$ cat src/rtl/seq_pkg.sv
// Shared types and defaults for the bit-stream front end and recognisers.
package seq_pkg;

    typedef enum logic {
        IDLE  = 1'b0,
        SHIFT = 1'b1
    } ser_state_t;

    localparam int unsigned SER_WIDTH_DEF    = 8;
    localparam logic        SER_IDLE_BIT_DEF = 1'b0;

endpackage

$ cat src/rtl/ser_hold_reg.sv
// One-entry valid/ready holding register with bypass to the load source.
module ser_hold_reg #(
    parameter int unsigned WIDTH = 8
) (
    input  logic             clk,
    input  logic             rst,
    input  logic [WIDTH-1:0] in_data_i,
    input  logic             in_valid_i,
    output logic             in_ready_o,
    input  logic             load_i,
    output logic             src_valid_o,
    output logic [WIDTH-1:0] src_data_o,
    output logic             full_o
);

    logic [WIDTH-1:0] hold_q, hold_d;
    logic             full_q, full_d;
    logic             accept;

    // Handshake and load-source selection: a stored word always wins over bypass.
    always_comb begin
        in_ready_o  = !full_q && !rst;
        accept      = in_valid_i && in_ready_o;
        src_valid_o = full_q || accept;
        src_data_o  = full_q ? hold_q : in_data_i;
        full_o      = full_q;
    end

    // Next state: drain on load, capture an accepted word that cannot be bypassed.
    always_comb begin
        hold_d = hold_q;
        full_d = full_q;
        if (load_i && full_q) begin
            full_d = 1'b0;
        end else if (accept && !load_i) begin
            full_d = 1'b1;
            hold_d = in_data_i;
        end
    end

    // Holding register; reset discards any stored word.
    always_ff @(posedge clk) begin
        if (rst) begin
            hold_q <= '0;
            full_q <= 1'b0;
        end else begin
            hold_q <= hold_d;
            full_q <= full_d;
        end
    end

endmodule

$ cat src/rtl/bit_serializer.sv
// Parallel-to-serial front end: WIDTH-bit words in, one registered bit per clock out.
module bit_serializer
    import seq_pkg::*;
#(
    parameter int unsigned WIDTH     = SER_WIDTH_DEF,
    parameter bit          MSB_FIRST = 1'b1,
    parameter logic        IDLE_BIT  = SER_IDLE_BIT_DEF
) (
    input  logic             clk,
    input  logic             rst,
    input  logic [WIDTH-1:0] in_data,
    input  logic             in_valid,
    output logic             in_ready,
    output logic             x_out,
    output logic             bit_valid,
    output logic             word_start,
    output logic             busy
);

    localparam int unsigned     CNT_W = $clog2(WIDTH);
    localparam logic [CNT_W-1:0] LAST = CNT_W'(WIDTH - 1);

    ser_state_t       state_q, state_d;
    logic [WIDTH-1:0] sr_q, sr_d;
    logic [CNT_W-1:0] cnt_q, cnt_d;
    logic             x_out_q, x_out_d;
    logic             bit_valid_q, bit_valid_d;
    logic             word_start_q, word_start_d;

    logic             load_evt;
    logic             src_valid;
    logic [WIDTH-1:0] src_data;
    logic             hold_full;

    function automatic logic out_bit(input logic [WIDTH-1:0] v);
        return MSB_FIRST ? v[WIDTH-1] : v[0];
    endfunction

    function automatic logic [WIDTH-1:0] shift_on(input logic [WIDTH-1:0] v);
        return MSB_FIRST ? {v[WIDTH-2:0], 1'b0} : {1'b0, v[WIDTH-1:1]};
    endfunction

    ser_hold_reg #(.WIDTH(WIDTH)) u_hold (
        .clk        (clk),
        .rst        (rst),
        .in_data_i  (in_data),
        .in_valid_i (in_valid),
        .in_ready_o (in_ready),
        .load_i     (load_evt),
        .src_valid_o(src_valid),
        .src_data_o (src_data),
        .full_o     (hold_full)
    );

    // A new word may enter the shifter when idle or while the last bit is on the line.
    always_comb begin
        load_evt = (state_q == IDLE) || (cnt_q == LAST);
    end

    // FSM next state. The output bit is registered, so on load bit 0 goes straight
    // to x_out and sr keeps only the remaining bits, pre-shifted.
    always_comb begin
        state_d      = state_q;
        sr_d         = sr_q;
        cnt_d        = cnt_q;
        x_out_d      = IDLE_BIT;
        bit_valid_d  = 1'b0;
        word_start_d = 1'b0;
        if (load_evt) begin
            cnt_d = '0;
            if (src_valid) begin
                state_d      = SHIFT;
                x_out_d      = out_bit(src_data);
                sr_d         = shift_on(src_data);
                bit_valid_d  = 1'b1;
                word_start_d = 1'b1;
            end else begin
                state_d = IDLE;
            end
        end else begin
            cnt_d       = cnt_q + 1'b1;
            x_out_d     = out_bit(sr_q);
            sr_d        = shift_on(sr_q);
            bit_valid_d = 1'b1;
        end
    end

    // State, shifter and registered serial outputs.
    always_ff @(posedge clk) begin
        if (rst) begin
            state_q      <= IDLE;
            sr_q         <= '0;
            cnt_q        <= '0;
            x_out_q      <= IDLE_BIT;
            bit_valid_q  <= 1'b0;
            word_start_q <= 1'b0;
        end else begin
            state_q      <= state_d;
            sr_q         <= sr_d;
            cnt_q        <= cnt_d;
            x_out_q      <= x_out_d;
            bit_valid_q  <= bit_valid_d;
            word_start_q <= word_start_d;
        end
    end

    // Output mapping.
    always_comb begin
        x_out      = x_out_q;
        bit_valid  = bit_valid_q;
        word_start = word_start_q;
        busy       = (state_q == SHIFT) || hold_full;
    end

endmodule

$ cat config.mk
export PLATFORM = ihp-sg13g2
export DESIGN_NAME = bit_serializer
export DESIGN_NICKNAME = d
export VERILOG_FILES = /design/src/rtl/seq_pkg.sv /design/src/rtl/ser_hold_reg.sv /design/src/rtl/bit_serializer.sv
export SDC_FILE = /design/constraint.sdc
export NUM_CORES = 1
export LEC_CHECK = 0
export BUFFER_PORTS_ARGS = -buffer_cell sg13g2_buf_2
export CORE_AREA = 35 35 98 101
export DETAILED_ROUTE_END_ITERATION = 7
export DIE_AREA = 0 0 133 136
export GPL_ROUTABILITY_DRIVEN = 1
export PLACE_DENSITY = 0.78
export SLEW_MARGIN = 20
export SYNTH_ARGS = -nofsm -noshare
export SYNTH_HDL_FRONTEND = slang
export SYNTH_SLANG_ARGS = --single-unit
$ cat constraint.sdc
create_clock -name clk -period 2.6 [get_ports clk]
set_clock_uncertainty 0.2 [all_clocks]
set_input_delay 0.39 -clock clk [delete_from_list [all_inputs] [get_ports clk]]
set_output_delay 0.39 -clock clk [all_outputs]
set_load 0.02 [all_outputs]
==> impl_metrics.py, run 1 <==
metrics = {
    "synth": {
        "ys_seq_area_share_pct": 52.8,
        "muxShareOfSynthArea_pct": 11.9,
        "netlist_instances": 108,
        "syn_area_um2": 2130,
        "synth_commonest_cells": "dfrbpq_1 (23), mux2_1 (14), nand2_1 (12)",
        "synth_xor_area_share_pct": 1.36,
        "yosys.area_share.simple_pct": 17.2,
        "yosysWarningCount": 1,
        "ys.flop_type": "dfrbpq_1",
        "synth_area_leader_cell": "dfrbpq_1",
        "ys_top_cells_by_area": "dfrbpq_1 (53%), mux2_1 (12%), a21oi_1 (4.3%)",
        "synth.distinct_cells": 25,
        "syn_area_per_cell_um2": 19.8,
        "synth_comb_area_leader": "simple AND/OR/NAND/NOR gates",
        "synth_seq_cells": 23,
        "yosysMostFrequentCell": "dfrbpq_1",
        "synth_top_area_share_pct": 52.8,
        "synth_compound_area_share_pct": 9.86,
    },
    "power": {
        "p_per_area_nw_per_um2": 276,
        "power_leakage_nw": 94.8,
        "ir_drop_uv": 1780,
    },
    "route": {
        "dr.pass1.iters": 4,
        "dr.first_iter.drc_count": 21,
        "drc": 0,
        "drtAntennaViolNets": 0,
        "vias": 779,
        "routed_wl_um": 3360,
        "viasPerCell": 5.16,
        "drt-wirelength-per-cell_um": 22.3,
    },
    "die": {
        "core-area_um2": 3800,
        "start_util_pct": 56.1,
        "fp.dieW_um": 133,
        "std_cell_rows": 16,
        "dieArea_um2": 18100,
        "tapCellCount": 0,
        "die_y_um": 136,
        "io_pins": 16,
    },
    "setup_path": {
        "crit_fanout": 8,
        "end_kind": "primary output",
        "worstPathArrival_ns": 0.88,
        "path_class": "in2out",
        "reg2reg_from": "cnt_q[0]",
        "critPathRequiredTime_ns": 2.01,
        "crit_start": "rst",
        "startpoint_type": "input port",
    },
    "sta": {
        "relSlewSlack_pct": 91.7,
        "rsz0062_at_grt": "false",
        "drv_fanout": 0,
        "fin_ws_ns": 1.13,
        "hold_viol_final": 0,
        "worst_pin_slew_ns": 0.209,
        "fin_crit_sh_pct": 56.4,
        "setup_violations": 0,
        "fin_tns_setup_ns": 0,
        "drv_slew": 0,
        "post-route-min-period_ns": 1.47,
        "max_freq_ghz": 0.682,
    },
    "place": {
        "place_congestion": 0.473,
        "place_ws_ns": 1.10,
        "placed_cell_area_um2": 2360,
        "dp_hpwl_um": 2740,
        "port_buffers": 15,
    },
    "layout": {
        "nFillCells": 204,
        "seq_area_um2": 1130,
        "final_area_um2": 2410,
        "drive_gt1_share_pct": 16.6,
        "syn2layout_area_growth_pct": 13.2,
        "multi_input_area_um2": 860,
        "fin_nets": 163,
        "antenna_cells": 0,
    },
    "grt": {
        "grt_max_degree": 9,
        "grtUsageTotal_pct": 2.68,
        "grt_pass1_vias": 824,
        "grt_pass1_wl_um": 5280,
        "antenna_found_initial": 0,
        "overflow": 0,
    },
    "clocking": {
        "path_clk_slew_ns": 0.06,
        "clock_latency_ns": 0.20,
        "cts_buffers": 5,
        "cts_tree": "built",
        "cts.sinks": 23,
        "ctsResizeCount": 0,
        "h-tree-depth": 2,
        "cts_root_buf": "buf_2",
        "hold_buffers": 0,
        "postCtsSetupBuffers": 0,
        "cts_buffer_depth": 2,
    },
    "min_path": {
        "hold_path.startpoint": "cnt_q[0]",
        "hp-class": "reg2reg",
    },
    "status": {
        "status": "complete, no violations",
    },
    "job": {
        "maxCapViolations": 0,
    },
}
## layout make-up
| class | instances | share of cell area [%] |
|---|---|---|
| clock buffer | 5 | 1.88 |
| clock inverter | 1 | 0.225 |
| inverter | 2 | 0.977 |
| multi-input combinational | 75 | 35.6 |
| sequential | 23 | 46.7 |
| tie | 23 | 6.91 |
| timing repair buffer | 22 | 7.74 |
## cells in the final DEF (no fill, tap or decap), drive strengths merged, types with 2 or more instances in the layout
master	Yosys	layout
buf	7	27
dfrbpq	23	23
tiehi	1	23
mux2	14	14
a21oi	13	13
nand2	12	12
nand2b	8	8
and3	6	6
a21o	6	6
nor2	5	5
and2	3	3
inv	2	3
nor3	2	2
## power breakdown
group          total (W)  switching [W]  internal, W
Clock           0.000111      0.0000712    0.0000397
Combinational  0.0000573      0.0000296    0.0000277
Sequential      0.000499     0.00000526     0.000494
Total           0.000667       0.000106     0.000561
## state kept, by name, summed over array words and instances, names as in the netlist
register	count
u_hold.full_o	1
state_q	1
cnt_q	3
word_start	1
sr_q	7
u_hold.hold_q	8
bit_valid	1
x_out	1
## cell families after synthesis
logic type / after synthesis
mux: 14
compound gates: 19
simple gates: 40
flops: 23
buf+inv: 9
other cells: 1
xor+xnor: 2
## layer usage
layer   routed length [µm]  GRT usage, %  vias to the layer above
Metal1                   -             -                      445
Metal2                1970          7.07                      330
Metal3                1370          4.03                        4
Metal4                  16             0                        0
Metal5                   0             0                        -
## worst paths after layout
path | end | slack [ns] | cells past startpoint
max | in_ready | 1.13 | 4
min reg2reg | cnt_q[0] | 0.1 | 1
min | cnt_q[0] | 0.1 | 1
max reg2reg | u_hold.hold_q[1] | 1.27 | 6
## critical path: stages
cell and delay, ns:
buf_2 0.09, buf_1 0.16, nor2_1 0.11, buf_2 0.13
## per-stage QoR
stage | std cells | utilization [%] | total power [W] | hold WS (ns)
floorplan | 130 | - | 0.000553 | 0.0674
global placement | 145 | 62.2 | 0.000564 | 0.0845
detailed placement | 145 | 62.2 | 0.000566 | 0.0889
CTS | 151 | 63.5 | 0.000672 | 0.105
global route | 151 | 63.5 | 0.000689 | 0.125
finish | 151 | 63.5 | 0.000667 | 0.0997
No activity file was read; power rests on OpenSTA's default activity.
==> inputs of run 2 (changes only) <==
Clock period 2.6 ns to 1.5 ns, I/O delays scaled along.
==> run 2 against run 1 <==
Net effect:
- first-iteration DRC count is 120% higher
- global-route usage is 0.13 points higher
- final cell count is 4.0% higher
- final area is 4.1% higher
- utilization is 2.6 points higher
- combinational power is 92% higher
- clock power is 76% higher
- highest routed layer unchanged
==> impl_metrics.py, run 2 (synthesized netlist as in run 1, its figures left out) <==
metrics = {
    "die": {
        "io_pins": 16,
        "core-area_um2": 3800,
        "std_cell_rows": 16,
        "dieArea_um2": 18100,
        "die_y_um": 136,
        "tapCellCount": 0,
        "start_util_pct": 56.1,
        "fp.dieW_um": 133,
    },
    "layout": {
        "most-common-layout-cells": "dfrbpq_1 (23), tiehi (23), buf_2 (20)",
        "final_cells": 157,
        "seq_area_um2": 1130,
        "regMostFlops": "u_hold.hold_q",
        "nFillCells": 192,
        "drive_gt1_share_pct": 15.9,
        "largest_reg_flops": 8,
        "fin_nets": 169,
        "antenna_cells": 0,
        "multi_input_area_um2": 860,
        "largestRegisters": "u_hold.hold_q (8), sr_q (7), cnt_q (3)",
        "syn2layout_area_growth_pct": 17.8,
    },
    "route": {
        "drt-wirelength-per-cell_um": 22.5,
        "drtAntennaViolNets": 0,
        "viasPerCell": 5.39,
        "dr.pass1.iters": 4,
        "routed_wl_um": 3540,
        "vias": 847,
        "drc": 0,
        "dr.first_iter.drc_count": 46,
    },
    "setup_path": {
        "cpPeakStageDelay_ns": 0.24,
        "critPathRequiredTime_ns": 1.07,
        "crit_start": "u_hold.full_o",
        "startpoint_type": "register",
        "crit_fanout": 8,
        "reg2reg_depth": 5,
        "path_class": "reg2out",
        "worstPathArrival_ns": 0.84,
        "cp_slowest_cell": "dfrbpq_1",
        "crit_chain": "buf_1, nor2_1, buf_2",
        "ff2ff_setup_slack_ns": 0.24,
        "end_kind": "primary output",
        "reg2reg_from": "cnt_q[0]",
        "rr_endpoint": "u_hold.hold_q[2]",
    },
    "power": {
        "pwr-share-clk_pct": 16.7,
        "switching_power_w": 0.000189,
        "switching_share_pct": 16.2,
        "p_int_w": 0.000981,
        "finalPower_w": 0.00117,
        "pwr-share-seq_pct": 73.9,
        "ir_drop_uv": 3030,
        "p_per_area_nw_per_um2": 466,
        "combPwrFrac_pct": 9.4,
        "power_leakage_nw": 92.8,
    },
    "grt": {
        "grtUsageTotal_pct": 2.82,
        "grt_max_degree": 9,
        "grt_pass1_vias": 881,
        "antenna_found_initial": 0,
        "grt_pass1_wl_um": 5520,
        "overflow": 0,
    },
    "min_path": {
        "holdPathEnd": "u_hold.hold_q[7]",
        "holdPathStages": 3,
        "hold_path.startpoint": "in_data[7]",
        "hp-class": "in2reg",
    },
    "clocking": {
        "cts_buffer_depth": 2,
        "cts_buffers": 5,
        "postCtsSetupBuffers": 0,
        "clock_latency_ns": 0.20,
        "h-tree-depth": 2,
        "ctsResizeCount": 0,
        "cts_tree": "built",
        "cts_root_buf": "buf_2",
        "path_clk_slew_ns": 0.06,
        "cts.sinks": 23,
    },
    "place": {
        "place_inst": 145,
        "port_buffers": 15,
        "place_congestion": 0.472,
        "dp_hpwl_um": 2750,
    },
    "sta": {
        "fin_crit_sh_pct": 84.4,
        "worst_pin_slew_ns": 0.213,
        "relSlewSlack_pct": 91.5,
        "rsz0062_at_grt": "false",
        "post-route-min-period_ns": 1.27,
        "drv_fanout": 0,
        "hold_viol_final": 0,
        "max_freq_ghz": 0.790,
        "drv_slew": 0,
        "setup_violations": 0,
        "fin_tns_setup_ns": 0,
    },
    "status": {
        "status": "complete, no violations",
    },
    "job": {
        "maxCapViolations": 0,
    },
}
==> run 2: changes by cell type in the layout (fill, tap and decap cells not counted), sizes merged <==
cell and delta:
dlygate4sd3 +6
==> run 2: power by group through the flow <==
stage,registers (W),logic [W],clock network (W)
after global placement,0.000880,0.0000967,0
final,0.000865,0.000110,0.000195
after detailed placement,0.000881,0.0000995,0
after CTS,0.000865,0.000104,0.000201
after global routing,0.000864,0.000121,0.000226
after floorplan,0.000880,0.0000786,0
==> run 2: cell type report <==
type / instances / share of cell area [%]
Sequential cell: 23 / 44.8
Multi-Input combinational cell: 75 / 34.2
Timing Repair Buffer: 28 / 11.3
Tie cell: 23 / 6.64
Clock buffer: 5 / 1.81
Inverter: 2 / 0.939
Clock inverter: 1 / 0.217
==> run 2: layer usage <==
layer | track usage [%] | share of wire, % | up-vias | routed length (µm)
Metal5 | 0 | 0 | - | 0
Metal4 | 0.152 | 2.5 | 0 | 90
Metal3 | 4.12 | 40 | 14 | 1410
Metal2 | 7.40 | 57 | 374 | 2030
Metal1 | - | - | 459 | -
==> run 2: worst max-delay path, delay by kind of cell (launching register included) <==
kind	cells	cell delay [ns]
buffers and inverters	2	0.33
DFF	1	0.24
and+or+nand+nor	1	0.08
==> run 2: timing repair <==
| action | CTS | global route |
|---|---|---|
| endpoints found under the hold margin | 2 | 4 |
| hold buffers | 2 | 4 |
| setup endpoints to repair | 0 | 0 |
==> run 2: how the worst max path moves through the flow <==
| stage | end | slack [ns] |
|---|---|---|
| after detailed placement | u_hold.hold_q[2] | 0.25 |
| after global routing | in_ready | 0.15 |
| final | in_ready | 0.23 |
| after floorplan | sr_q[2] | 0.40 |
| after CTS | in_ready | 0.21 |
| after global placement | u_hold.hold_q[2] | 0.28 |
==> run 2: metrics by stage <==
stage	util [%]	hold WS, ns	cell area, µm²	worst slack [ns]
global placement	62.2	0.0905	2360	0.281
CTS	64.4	0.000278	2450	0.211
detailed placement	62.2	0.0979	2360	0.246
finish	66.1	0.0110	2510	0.234
floorplan	-	0.0674	2290	0.399
global route	66.1	0.00778	2510	0.145
